===== config.mk =====
export PLATFORM = ihp-sg13g2
export DESIGN_NAME = bpu_update_scheduler_flat
export DESIGN_NICKNAME = d
export VERILOG_FILES = /design/src/rtl/bpu_update_scheduler_if.sv /design/src/rtl/bpu_update_scheduler.sv /design/src/flat_wrapper.sv
export SDC_FILE = /design/constraint.sdc
export NUM_CORES = 1
export LEC_CHECK = 0
export BUFFER_PORTS_ARGS = -buffer_cell sg13g2_buf_2
export CAP_MARGIN = 20
export CELL_PAD_IN_SITES_DETAIL_PLACEMENT = 0
export CELL_PAD_IN_SITES_GLOBAL_PLACEMENT = 1
export CORE_MARGIN = 35
export CORE_UTILIZATION = 35
export DETAILED_ROUTE_END_ITERATION = 12
export PLACE_DENSITY = 0.65
export SKIP_CTS_REPAIR_TIMING = 1
export SYNTH_ARGS = -nofsm -noshare
export SYNTH_HDL_FRONTEND = slang
export SYNTH_SLANG_ARGS = --single-unit

===== constraint.sdc =====
create_clock -name clk -period 1.95 [get_ports clk]
set_clock_uncertainty 0.2 [all_clocks]
set_input_delay 0.195 -clock clk [delete_from_list [all_inputs] [get_ports clk]]
set_output_delay 0.195 -clock clk [all_outputs]
set_load 0.02 [all_outputs]

===== src/rtl/bpu_update_scheduler_if.sv =====
// Branch-resolution update bus between the Memory stage, the update scheduler
// and the single-write-port predictor tables.
interface bpu_update_scheduler_if #(
    parameter int PC_W  = 9,
    parameter int IDX_W = 6
);
    logic             m_valid1;
    logic             m_taken1;
    logic [PC_W-1:0]  m_pc1;
    logic [PC_W-1:0]  m_target1;
    logic             m_valid2;
    logic             m_taken2;
    logic [PC_W-1:0]  m_pc2;
    logic [PC_W-1:0]  m_target2;

    logic             q_full;
    logic             init_busy;
    logic             upd_dropped;
    logic             wr_en;
    logic             wr_clear;
    logic [IDX_W-1:0] wr_index;
    logic             wr_taken;
    logic [PC_W-1:0]  wr_target;

    modport master (
        output m_valid1, m_taken1, m_pc1, m_target1,
        output m_valid2, m_taken2, m_pc2, m_target2,
        input  q_full, init_busy, upd_dropped,
        input  wr_en, wr_clear, wr_index, wr_taken, wr_target
    );

    modport slave (
        input  m_valid1, m_taken1, m_pc1, m_target1,
        input  m_valid2, m_taken2, m_pc2, m_target2,
        output q_full, init_busy, upd_dropped,
        output wr_en, wr_clear, wr_index, wr_taken, wr_target
    );
endinterface


===== src/rtl/bpu_update_scheduler.sv =====
// Clears the predictor tables after reset, then serialises up to two resolved
// branch updates per cycle onto the single table write port in program order.
module bpu_update_scheduler #(
    parameter int DEPTH = 4,
    parameter int PC_W  = 9,
    parameter int IDX_W = 6
) (
    input  logic                    clk,
    input  logic                    reset,
    bpu_update_scheduler_if.slave   bus
);
    localparam int PTR_W = $clog2(DEPTH);
    localparam int CNT_W = PTR_W + 1;
    localparam logic [IDX_W-1:0] LAST_IDX = '1;

    typedef enum logic {S_INIT, S_RUN} state_t;

    typedef struct packed {
        logic             taken;
        logic [IDX_W-1:0] index;
        logic [PC_W-1:0]  target;
    } entry_t;

    state_t           state;
    logic [IDX_W-1:0] init_cnt;
    logic [PTR_W-1:0] rd_ptr, wr_ptr;
    logic [CNT_W-1:0] count;
    entry_t           mem [DEPTH];

    entry_t           slot1, slot2, first_ent, head;
    logic             pop, drop;
    logic [CNT_W-1:0] free;
    logic [1:0]       n_req, n_acc;

    // Only the table index bits of the PC address the predictor.
    logic unused_pc_hi;
    assign unused_pc_hi = ^{bus.m_pc1, bus.m_pc2};

    // NOTE: every variable assigned in always_comb gets a default first so no latch is inferred.
    always_comb begin
        slot1     = '{taken: bus.m_taken1, index: bus.m_pc1[IDX_W-1:0], target: bus.m_target1};
        slot2     = '{taken: bus.m_taken2, index: bus.m_pc2[IDX_W-1:0], target: bus.m_target2};
        first_ent = bus.m_valid1 ? slot1 : slot2;
        head      = mem[rd_ptr];
        pop       = (state == S_RUN) && (count != '0);
        free      = CNT_W'(DEPTH) - count + CNT_W'(pop);
        n_req     = {1'b0, bus.m_valid1} + {1'b0, bus.m_valid2};
        n_acc     = 2'd0;
        if (n_req == 2'd2 && free >= CNT_W'(2))
            n_acc = 2'd2;
        else if (n_req != 2'd0 && free != '0)
            n_acc = 2'd1;
        drop      = (n_acc != n_req);
    end

    assign bus.q_full = (count > CNT_W'(DEPTH - 2));

    // NOTE: the payload array is deliberately not reset; count/pointers alone define validity.
    always_ff @(posedge clk) begin
        if (n_acc != 2'd0)
            mem[wr_ptr] <= first_ent;
        if (n_acc == 2'd2)
            mem[wr_ptr + PTR_W'(1)] <= slot2;
    end

    // NOTE: sequential state uses non-blocking assignments only, so every read sees pre-edge values.
    always_ff @(posedge clk or negedge reset) begin
        if (!reset) begin
            state           <= S_INIT;
            init_cnt        <= '0;
            rd_ptr          <= '0;
            wr_ptr          <= '0;
            count           <= '0;
            bus.init_busy   <= 1'b1;
            bus.upd_dropped <= 1'b0;
            bus.wr_en       <= 1'b0;
            bus.wr_clear    <= 1'b0;
            bus.wr_index    <= '0;
            bus.wr_taken    <= 1'b0;
            bus.wr_target   <= '0;
        end else begin
            rd_ptr          <= rd_ptr + PTR_W'(pop);
            wr_ptr          <= wr_ptr + PTR_W'(n_acc);
            count           <= count + CNT_W'(n_acc) - CNT_W'(pop);
            bus.upd_dropped <= drop;

            case (state)
                S_INIT: begin
                    bus.init_busy <= 1'b1;
                    bus.wr_en     <= 1'b1;
                    bus.wr_clear  <= 1'b1;
                    bus.wr_index  <= init_cnt;
                    bus.wr_taken  <= 1'b0;
                    bus.wr_target <= '0;
                    init_cnt      <= init_cnt + IDX_W'(1);
                    if (init_cnt == LAST_IDX)
                        state <= S_RUN;
                end
                S_RUN: begin
                    bus.init_busy <= 1'b0;
                    bus.wr_en     <= pop;
                    if (pop) begin
                        bus.wr_clear  <= 1'b0;
                        bus.wr_index  <= head.index;
                        bus.wr_taken  <= head.taken;
                        bus.wr_target <= head.target;
                    end
                end
                default: state <= S_INIT;
            endcase
        end
    end
endmodule


===== src/flat_wrapper.sv =====
// flat-port wrapper written by rule: the top's interface ports become plain ports
module bpu_update_scheduler_flat 
#(
    parameter int DEPTH = 4,
    parameter int PC_W  = 9,
    parameter int IDX_W = 6
)
  (clk, reset, bus_m_valid1, bus_m_taken1, bus_m_pc1, bus_m_target1, bus_m_valid2, bus_m_taken2, bus_m_pc2, bus_m_target2, bus_q_full, bus_init_busy, bus_upd_dropped, bus_wr_en, bus_wr_clear, bus_wr_index, bus_wr_taken, bus_wr_target);
  bpu_update_scheduler_if #(.PC_W(PC_W), .IDX_W(IDX_W)) bus_i ();
  input  logic clk;
  input  logic reset;
  input wire logic [$bits(bus_i.m_valid1)-1:0] bus_m_valid1;
  input wire logic [$bits(bus_i.m_taken1)-1:0] bus_m_taken1;
  input wire logic [$bits(bus_i.m_pc1)-1:0] bus_m_pc1;
  input wire logic [$bits(bus_i.m_target1)-1:0] bus_m_target1;
  input wire logic [$bits(bus_i.m_valid2)-1:0] bus_m_valid2;
  input wire logic [$bits(bus_i.m_taken2)-1:0] bus_m_taken2;
  input wire logic [$bits(bus_i.m_pc2)-1:0] bus_m_pc2;
  input wire logic [$bits(bus_i.m_target2)-1:0] bus_m_target2;
  output wire logic [$bits(bus_i.q_full)-1:0] bus_q_full;
  output wire logic [$bits(bus_i.init_busy)-1:0] bus_init_busy;
  output wire logic [$bits(bus_i.upd_dropped)-1:0] bus_upd_dropped;
  output wire logic [$bits(bus_i.wr_en)-1:0] bus_wr_en;
  output wire logic [$bits(bus_i.wr_clear)-1:0] bus_wr_clear;
  output wire logic [$bits(bus_i.wr_index)-1:0] bus_wr_index;
  output wire logic [$bits(bus_i.wr_taken)-1:0] bus_wr_taken;
  output wire logic [$bits(bus_i.wr_target)-1:0] bus_wr_target;
  assign bus_i.m_valid1 = bus_m_valid1;
  assign bus_i.m_taken1 = bus_m_taken1;
  assign bus_i.m_pc1 = bus_m_pc1;
  assign bus_i.m_target1 = bus_m_target1;
  assign bus_i.m_valid2 = bus_m_valid2;
  assign bus_i.m_taken2 = bus_m_taken2;
  assign bus_i.m_pc2 = bus_m_pc2;
  assign bus_i.m_target2 = bus_m_target2;
  assign bus_q_full = bus_i.q_full;
  assign bus_init_busy = bus_i.init_busy;
  assign bus_upd_dropped = bus_i.upd_dropped;
  assign bus_wr_en = bus_i.wr_en;
  assign bus_wr_clear = bus_i.wr_clear;
  assign bus_wr_index = bus_i.wr_index;
  assign bus_wr_taken = bus_i.wr_taken;
  assign bus_wr_target = bus_i.wr_target;
  bpu_update_scheduler #(.DEPTH(DEPTH), .PC_W(PC_W), .IDX_W(IDX_W)) u_core (.clk(clk), .reset(reset), .bus(bus_i));
endmodule

==> qor.yml, run 1 <==
yosysMostFrequentCell: "dfrbpq_1"
clkTransAtPathRegs_ps: 30
violations: "max-fanout violations"
ys.flop_type: "dfrbpq_1"
grt_setup_unrepaired: "true"
cts_tree: "done"
n_tap_cell: 0
fin_util: 0.446
clockBufferDepth: 2
grt_pass1_vias: 3893
vias_per_cell: 5.98
track_usage: 0.0472
maxSlewHeadroom: 0.859
post_drt_wl_per_cell_um: 30.4
crit_top_cell: "mux2_1"
holdCritPathClass: "primary input to flip-flop"
synth-seq-cells: 98
die_h_um: 233
wirelength_um: 19500
ant_nets: 0
final_net_count: 671
n_fill_cell: 1520
numClockSinks: 98
final-setup-viol-count: 0
maxSlewViolCount: 0
pin_count: 63
syn-cell-area_um2: 9260
drv_cap: 0
grt_max_degree: 17
required_ps: 1940
final_layout_size_suffix_gt1_frac: 0.145
drv_fanout: 1
period_share: 0.915
core.rowCount: 42
synthTopCellsByArea: "dfrbpq_1 (52%), mux2_1 (13%), mux4_1 (6.6%)"
synth_top_area_cell: "dfrbpq_1"
dp_hpwl_um: 14700
syn_to_final_growth_pct: 24.2
die-area_um2: 54100
max_freq_mhz: 560
worstMarginPinSlew_ps: 353
avgSynthCellArea_um2: 20.8
setup.worst_path.class: "flip-flop to flip-flop"
path_buf_inv: 1
root_buffer: "buf_8"
grt_overflow: 0
synth_cell_types: 32
status: "finished with violations"
antenna_found_initial: 0
finalSetupTns_ps: 0
htree_levels: 4
crit_arrival_ps: 1770
n_antenna_cell: 0
drcViolationCount: 0
power.density_nw_per_um2: 674
gp_congestion: 0.494
start_util: 0.360
finalNonFillerCells: 641
critPathMaxFanout: 8
dp.cells: 572
slowest_stage: "nand2b_1"
p_leak_nw: 967
io_buffers: 56
critPathMaxStageDelay_ps: 270
hold_viol_final: 0
fp.coreArea_um2: 25800
synth_top_area_frac: 0.518
grt_pass1_wl_um: 28600
synth_common_cells: "dfrbpq_1 (98), mux2_1 (66), o21ai_1 (35), a22oi_1 (32), inv_1 (28)"
first_iter_violations: 184
die-width_um: 233
syn_inst: 445
start_kind: "flip-flop"
dr.pass1.iters: 4
post-route-min-period_ps: 1780
cts_made_buffers: 17
end_kind: "flip-flop"
seq_area_frac_synth: 0.518
crit_chain: "nand2b_2 -> mux2_1 -> a22oi_1 -> nand2b_1 -> buf_2 -> mux2_1"
ir_drop_mv: 7.64
clk_latency_ps: 320
crit_family: "simple AND/OR/NAND/NOR gates"
yosysWarnings: 1
vias: 3836
## tightest hold or removal path, delay by kind of cell
family	cells	cell delay (ps)
AOI/OAI and AO/OA	2	120
buffers and inverters	1	100
and+or+nand+nor	1	70
## final cells by class
class / instances / area (µm²) / area share
tie: 64 / 464 / 0.0404
clock inverter: 14 / 76.2 / 0.00663
multi-input combinational: 281 / 3760 / 0.327
inverter: 28 / 152 / 0.0133
sequential: 98 / 4800 / 0.417
timing repair buffer: 139 / 1500 / 0.130
clock buffer: 17 / 749 / 0.0652
## sequential cells by signal, indices dropped and copies added (netlist names)
register and count:
u_core.rd_ptr 2, u_core.bus.wr_target 9, u_core.bus.wr_taken 1, u_core.count 3, u_core.wr_ptr 2, u_core.state 1, u_core.mem 64, u_core.bus.wr_index 6
u_core.bus.init_busy 1, u_core.bus.wr_en 1, u_core.bus.upd_dropped 1, u_core.bus.wr_clear 1, u_core.init_cnt 6
## power by group
part	switching (W)	total [W]	internal (W)
clock network	0.000637	0.00189	0.00125
logic	0.000904	0.00189	0.000984
registers	0.000274	0.00398	0.00370
## per-layer routing
metal | global-route usage | wire length [µm] | vias up
Metal5 | 0 | 0 | -
Metal4 | 0.000627 | 423 | 0
Metal3 | 0.0768 | 8660 | 82
Metal2 | 0.115 | 10400 | 1763
Metal1 | - | - | 1991
## final timing paths
path / startpoint / to / slack [ps] / cells after the start
min in group asynchronous: reset / u_core.bus.wr_target[6]$_DFFE_PN0P_ / 270 / 2
max reg2reg: u_core.state$_DFF_PN0_ / u_core.mem[3][1]$_DFFE_PP_ / 170 / 6
min reg2reg: u_core.state$_DFF_PN0_ / u_core.bus.init_busy$_DFF_PN1_ / 80 / 0
max: u_core.state$_DFF_PN0_ / u_core.mem[3][1]$_DFFE_PP_ / 170 / 6
max in group asynchronous: reset / u_core.bus.wr_target[4]$_DFFE_PN0P_ / 970 / 3
min: bus_m_valid1 / u_core.mem[2][15]$_DFFE_PP_ / 40 / 4
## logic make-up after synthesis
group,after synthesis,share of synthesized area
AOI/OAI and AO/OA,106,0.116
xor gates and xnor gates,12,0.0188
buffers and inverters,65,0.0750
DFF,98,0.518
muxes,82,0.195
other,1,0.000784
and+or+nand+nor,81,0.0758
## through the flow
step                      hold WS (ps)  worst slack, ps  area (µm²)  total power (W)
after CTS                         -120              122       10900          0.00775
final                             43.4              166       11500          0.00775
after detailed placement          66.5              162       10100          0.00583
after floorplan                   11.8              462        9720          0.00546
after global placement            70.7              189       10100          0.00578
after global routing              30.6            -19.9       11500          0.00814
## layout by cell type, fill, tap and decap left out, types with 2 or more instances in the layout
cell type / instances
a21oi_2: 3
nand2b_1: 16
xor2_1: 2
nand2_1: 20
and4_1: 2
nor2_1: 17
tiehi: 64
nor3_1: 3
buf_8: 3
buf_1: 34
a21o_1: 5
mux4_1: 16
o21ai_1: 35
a221oi_1: 4
nor2b_1: 8
dfrbpq_1: 98
xnor2_1: 10
buf_4: 4
a21oi_1: 27
inv_1: 42
dlygate4sd3_1: 34
buf_16: 16
or2_1: 5
and2_1: 3
nand3b_1: 2
mux2_1: 66
a22oi_1: 32
buf_2: 65
Note: power is estimated with default switching activity, not from simulation.
==> inputs of run 2 (changes only) <==
CORE_UTILIZATION = 41   (was 35)
PLACE_DENSITY = 0.74   (was 0.65)
clock period = 1.65 ns   (was 1.95 ns; I/O delays follow)
==> run 2 against run 1 <==
The run still ends with max-fanout violations unresolved. Clock-buffer cell count stayed put. Via count is 0.10% lower. Register-to-register slack worse by 90 ps.
==> qor.yml, run 2 (synthesis gave the netlist of run 1 again) <==
syn_to_final_growth_pct: 25.3  # was 24.2%
final_common_cell: "dfrbpq_1"  # unchanged
hold_viol_final: 0  # unchanged
hold_depth: 4  # unchanged
max_freq_mhz: 637  # was 560 MHz
grt_pass1_vias: 3950  # was 3,893
gp_congestion: 0.506  # was 0.494
antenna_found_initial: 0  # unchanged
post_drt_wl_per_cell_um: 28.3  # was 30.4 µm
io_buffers: 56  # unchanged
power.density_nw_per_um2: 793  # was 674 nW/µm²
die-area_um2: 48500  # was 54,100 µm²
slowest_stage: "xnor2_1"  # was nand2b_1
setup.worst_path.class: "flip-flop to flip-flop"  # unchanged
crit_arrival_ps: 1550  # was 1770 ps
crit_family: "compound AO/OA/AOI/OAI gates"  # was simple AND/OR/NAND/NOR gates
fin_util: 0.524  # was 0.446
clkTransAtPathRegs_ps: 30  # about the same
start_util: 0.418  # was 0.360
path_buf_inv: 1  # unchanged
rr_endpoint: "u_core.mem[2][15]$_DFFE_PP_"  # was u_core.mem[3][1]$_DFFE_PP_
n_tap_cell: 0  # unchanged
final-setup-viol-count: 0  # unchanged
root_buffer: "buf_8"  # unchanged
vias: 3832  # was 3,836
holdCritPathClass: "primary input to flip-flop"  # unchanged
drv_fanout: 1  # unchanged
top_regs: "u_core.mem (64), u_core.bus.wr_target (9)"  # unchanged
cts_made_buffers: 17  # unchanged
numClockSinks: 98  # unchanged
grt_overflow: 0  # unchanged
crit_chain: "xnor2_1 -> a221oi_1 -> a22oi_1 -> buf_1 -> nor2_1 -> a21oi_1"  # was nand2b_2 -> mux2_1 -> a22oi_1 -> nand2b_1 -> buf_2 -> mux2_1
status: "finished with violations"  # unchanged
grt_max_degree: 17  # unchanged
r2r-start: "u_core.count[0]$_DFF_PN0_"  # was u_core.state$_DFF_PN0_
end_kind: "flip-flop"  # unchanged
finalNonFillerCells: 651  # was 641
wl_metal4_um: 364  # was 423 µm
cts_tree: "done"  # unchanged
dp_hpwl_um: 14200  # was 14,700 µm
dp.cells: 581  # was 572
die_h_um: 220  # was 233 µm
drv_cap: 0  # unchanged
n_antenna_cell: 0  # unchanged
required_ps: 1630  # was 1940 ps
maxSlewViolCount: 0  # unchanged
min_to: "u_core.mem[2][15]$_DFFE_PP_"  # unchanged
clk_latency_ps: 310  # was 320 ps
drcViolationCount: 0  # unchanged
critPathMaxFanout: 6  # was 8
ant_nets: 0  # unchanged
wl_metal3_um: 8410  # was 8660 µm
period_share: 0.951  # was 0.915
p_leak_nw: 738  # was 967 nW
final_layout_size_suffix_gt1_frac: 0.158  # was 0.145
start_kind: "flip-flop"  # unchanged
htree_levels: 4  # unchanged
p_clk_frac: 0.240  # was 0.244
first_iter_violations: 214  # was 184
highest_layer: "Metal4"  # unchanged
wl_metal2_um: 9650  # was 10,400 µm
combPwrFrac: 0.251  # was 0.244
p_sw_w: 0.00211  # was 0.00182 W
seqPwrFrac: 0.509  # was 0.513
n_fill_cell: 1225  # was 1,520
hp-start: "bus_m_valid1"  # unchanged
crit_start: "u_core.count[0]$_DFF_PN0_"  # was u_core.state$_DFF_PN0_
layout_common_cells: "dfrbpq_1 (98), buf_2 (74), mux2_1 (65)"  # was dfrbpq_1 (98), mux2_1 (66), buf_2 (65)
fp.coreArea_um2: 22100  # was 25,800 µm²
pin_count: 63  # unchanged
wirelength_um: 18400  # was 19,500 µm
critPathMaxStageDelay_ps: 250  # was 270 ps
worstMarginPinSlew_ps: 366  # was 353 ps
dr.pass1.iters: 4  # unchanged
track_usage: 0.0505  # was 0.0472
ir_drop_mv: 15.0  # was 7.64 mV
regMostFlops: "u_core.mem"  # unchanged
die-width_um: 220  # was 233 µm
intPower_w: 0.00709  # was 0.00594 W
final_net_count: 681  # was 671
clockBufferDepth: 2  # unchanged
swShare: 0.229  # was 0.234
r2r_setup_slack_ps: 80  # was 170 ps
grt_pass1_wl_um: 27300  # was 28,600 µm
maxSlewHeadroom: 0.854  # was 0.859
violations: "max-fanout violations"  # unchanged
largest_reg_flops: 64  # unchanged
vias_per_cell: 5.89  # was 5.98
worst_r2r_path_depth: 6  # unchanged
post-route-min-period_ps: 1570  # was 1780 ps
finalSetupTns_ps: 0  # unchanged
core.rowCount: 39  # was 42
==> run 2: cell types whose count changed in the layout (fill, tap and decap cells not counted) <==
| cell | delta |
|---|---|
| buf_2 | +9 |
| buf_4 | -3 |
| buf_8 | +3 |
| buf_1 | +2 |
| dlygate4sd3_1 | -1 |
| mux2_1 | -1 |
| mux2_2 | +1 |
==> run 2: power groups by stage <==
stage / Sequential (W) / Combinational [W] / Clock (W)
after floorplan: 0.00458 / 0.00187 / 0
after global placement: 0.00471 / 0.00212 / 0
after detailed placement: 0.00472 / 0.00217 / 0
after CTS: 0.00469 / 0.00217 / 0.00224
after global routing: 0.00475 / 0.00252 / 0.00234
final: 0.00468 / 0.00231 / 0.00220
==> run 2: how the worst max path moves through the flow <==
| stage | cells after the start | slack, ps | to |
|---|---|---|---|
| 4_1_cts | 6 | 40 | u_core.mem[3][2]$_DFFE_PP_ |
| 5_1_grt | 6 | -9 | u_core.mem[2][15]$_DFFE_PP_ |
| 6_report | 6 | 80 | u_core.mem[2][15]$_DFFE_PP_ |
| 2_1_floorplan | 9 | 160 | u_core.mem[1][10]$_DFFE_PP_ |
| 3_3_place_gp | 6 | 70 | u_core.mem[1][2]$_DFFE_PP_ |
| 3_5_place_dp | 6 | 50 | u_core.mem[3][2]$_DFFE_PP_ |
==> run 2: metal layers <==
layer	GRT usage	up-vias
Metal1	-	2011
Metal2	0.121	1759
Metal3	0.0850	62
Metal4	0	0
Metal5	0	-
==> run 2: stage by stage <==
| step | power [W] | hold slack [ps] | setup WS, ps | instance area [µm²] |
|---|---|---|---|---|
| final | 0.00920 | 16.5 | 80.2 | 11600 |
| after CTS | 0.00910 | -161 | 40.2 | 11000 |
| after global routing | 0.00961 | 23.7 | -8.89 | 11600 |
| after global placement | 0.00682 | 73.5 | 73.2 | 10200 |
| after floorplan | 0.00646 | 11.8 | 162 | 9720 |
| after detailed placement | 0.00689 | 77.1 | 48.8 | 10200 |
==> run 2: worst min-delay path: cells and delay by family <==
family                 cells  cell delay (ps)
AOI/OAI and AO/OA          2              120
and+or+nand+nor            1               70
buffers and inverters      1              110
==> run 2: final cells by class <==
| type | count | area (µm²) | area share |
|---|---|---|---|
| tie | 64 | 464 | 0.0400 |
| clock buffer | 17 | 749 | 0.0646 |
| clock inverter | 14 | 76.2 | 0.00656 |
| inverter | 28 | 152 | 0.0131 |
| multi-input combinational | 281 | 3760 | 0.324 |
| sequential | 98 | 4800 | 0.414 |
| timing repair buffer | 149 | 1600 | 0.138 |
==> inputs of run 3 (changes only) <==
PLACE_DENSITY = unset   (was 0.74)
PLACE_DENSITY_LB_ADDON = 0.08   (was unset)
==> run 3 against run 2 <==
Design area increased by 0.28%. Critical endpoint is now u_core.mem[1][1]$_DFFE_PP_. Combinational power increased by 2%. The flow still finishes with violations (max-fanout violations). Setup slack improved by 7.7 ps. Maximum frequency increased by 0.49%. First-iteration DRC count decreased by 27%. Sequential share of layout area decreased by 0.12 points. Final cell count decreased by 0.46%.
==> qor.yml, run 3 (synthesis gave the netlist of run 1 again) <==
worstMarginPinSlew_ps: 294  # was 366 ps
crit_arrival_ps: 1550  # about the same
r2r-start: "u_core.state$_DFF_PN0_"  # was u_core.count[0]$_DFF_PN0_
status: "finished with violations"  # unchanged
final_layout_size_suffix_gt1_frac: 0.168  # was 0.158
regMostFlops: "u_core.mem"  # unchanged
period_share: 0.947  # was 0.951
drv_cap: 0  # unchanged
start_util: 0.418  # unchanged
post-route-min-period_ps: 1560  # was 1570 ps
root_buffer: "buf_8"  # unchanged
metal3_usage: 0.0931  # was 0.0850
top_regs: "u_core.mem (64), u_core.bus.wr_target (9)"  # unchanged
busiest_layer: "Metal2"  # unchanged
grt_pass1_wl_um: 28100  # was 27,300 µm
post_drt_wl_per_cell_um: 29.7  # was 28.3 µm
numClockSinks: 98  # unchanged
n_fill_cell: 1221  # was 1,225
pin_count: 63  # unchanged
critPathMaxStageDelay_ps: 230  # was 250 ps
finalSetupTns_ps: 0  # unchanged
vias_per_cell: 5.82  # was 5.89
largest_reg_flops: 64  # unchanged
seq_area_um2: 4800  # unchanged
p_leak_nw: 740  # was 738 nW
start_kind: "flip-flop"  # unchanged
required_ps: 1640  # was 1630 ps
io_buffers: 56  # unchanged
n_antenna_cell: 0  # unchanged
maxSlewHeadroom: 0.883  # was 0.854
layout_common_cells: "dfrbpq_1 (98), buf_2 (72), mux2_1 (66)"  # was dfrbpq_1 (98), buf_2 (74), mux2_1 (65)
vias: 3774  # was 3,832
clk_latency_ps: 300  # was 310 ps
hold_viol_final: 0  # unchanged
core.rowCount: 39  # unchanged
final_net_count: 678  # was 681
clockBufferDepth: 2  # unchanged
track_usage: 0.0524  # was 0.0505
first_iter_violations: 156  # was 214
dr.pass1.iters: 4  # unchanged
die-width_um: 220  # unchanged
cts_tree: "done"  # unchanged
slowest_stage: "dfrbpq_1"  # was xnor2_1
grt_overflow: 0  # unchanged
wirelength_um: 19200  # was 18,400 µm
fp.coreArea_um2: 22100  # unchanged
grt_max_degree: 17  # unchanged
cts_made_buffers: 17  # unchanged
place_ws_ps: -1.39  # was 48.8 ps
ant_nets: 0  # unchanged
holdCritPathClass: "primary input to flip-flop"  # unchanged
gp_congestion: 0.514  # was 0.506
max_freq_mhz: 640  # was 637 MHz
final-setup-viol-count: 0  # unchanged
crit_chain: "nand2b_2 -> mux2_1 -> a22oi_1 -> buf_1 -> nor2_2 -> buf_1 -> mux2_1"  # was xnor2_1 -> a221oi_1 -> a22oi_1 -> buf_1 -> nor2_1 -> a21oi_1
grtUsagemetal2: 0.118  # was 0.121
n_tap_cell: 0  # unchanged
ir_drop_mv: 6.01  # was 15.0 mV
hp-start: "bus_m_valid1"  # unchanged
crit_start: "u_core.state$_DFF_PN0_"  # was u_core.count[0]$_DFF_PN0_
grt_pass1_vias: 3976  # was 3,950
hold_slack_ps: 18.5  # was 16.5 ps
power.density_nw_per_um2: 796  # was 793 nW/µm²
die_h_um: 220  # unchanged
htree_levels: 4  # unchanged
p_total_w: 0.00926  # was 0.00920 W
setup_slack_ps: 87.9  # was 80.2 ps
multi_input_area_um2: 3770  # was 3760 µm²
drcViolationCount: 0  # unchanged
grt_use_metal4: 0.000805  # was 0
end_kind: "flip-flop"  # unchanged
critPathMaxFanout: 6  # unchanged
drv_fanout: 1  # unchanged
fin_util: 0.526  # was 0.524
clkTransAtPathRegs_ps: 30  # about the same
final_common_cell: "dfrbpq_1"  # unchanged
setup.worst_path.class: "flip-flop to flip-flop"  # unchanged
maxSlewViolCount: 0  # unchanged
antenna_found_initial: 0  # unchanged
die-area_um2: 48500  # unchanged
violations: "max-fanout violations"  # unchanged
syn_to_final_growth_pct: 25.7  # was 25.3%
dp_hpwl_um: 14500  # was 14,200 µm
## run 3: layer usage
metal / up-vias / wire [µm]
Metal5: - / 0
Metal4: 0 / 106
Metal3: 22 / 9220
Metal2: 1751 / 9900
Metal1: 2001 / -
## run 3: path summary, 6_finish.rpt
path,to,slack (ps),depth (start not counted)
setup / recovery,u_core.mem[1][1]$_DFFE_PP_,90,7
hold / removal,u_core.mem[2][15]$_DFFE_PP_,20,4
setup reg to reg,u_core.mem[1][1]$_DFFE_PP_,90,7
hold reg to reg,u_core.init_cnt[0]$_DFFE_PN0N_,80,1
max in group asynchronous,u_core.wr_ptr[1]$_DFF_PN0_,670,3
min in group asynchronous,u_core.bus.wr_target[2]$_DFFE_PN0P_,270,2
## run 3: per-stage QoR
step,cell area [µm²],std cells
after floorplan,9720,508
after global placement,10200,580
after detailed placement,10200,580
after CTS,11000,611
after global routing,11600,648
final,11600,648
## run 3: where the power goes
part / switching, W / internal [W]
Sequential: 0.000307 / 0.00437
Combinational: 0.00110 / 0.00126
Clock: 0.000737 / 0.00148
Total: 0.00215 / 0.00711
## run 3: worst max-delay path, delay by kind of cell, from the launching register on
| family | cells | cell delay [ps] |
|---|---|---|
| AO/OA/AOI/OAI | 1 | 110 |
| multiplexers | 2 | 380 |
| AND/OR/NAND/NOR | 2 | 270 |
| buffers and inverters | 2 | 250 |
| flip-flops | 1 | 230 |
## run 3: final cells by class
class	count	share of cell area
Timing Repair Buffer	146	0.140
Multi-Input combinational cell	281	0.324
Inverter	28	0.0131
Clock inverter	14	0.00655
Sequential cell	98	0.412
Tie cell	64	0.0399
Clock buffer	17	0.0644
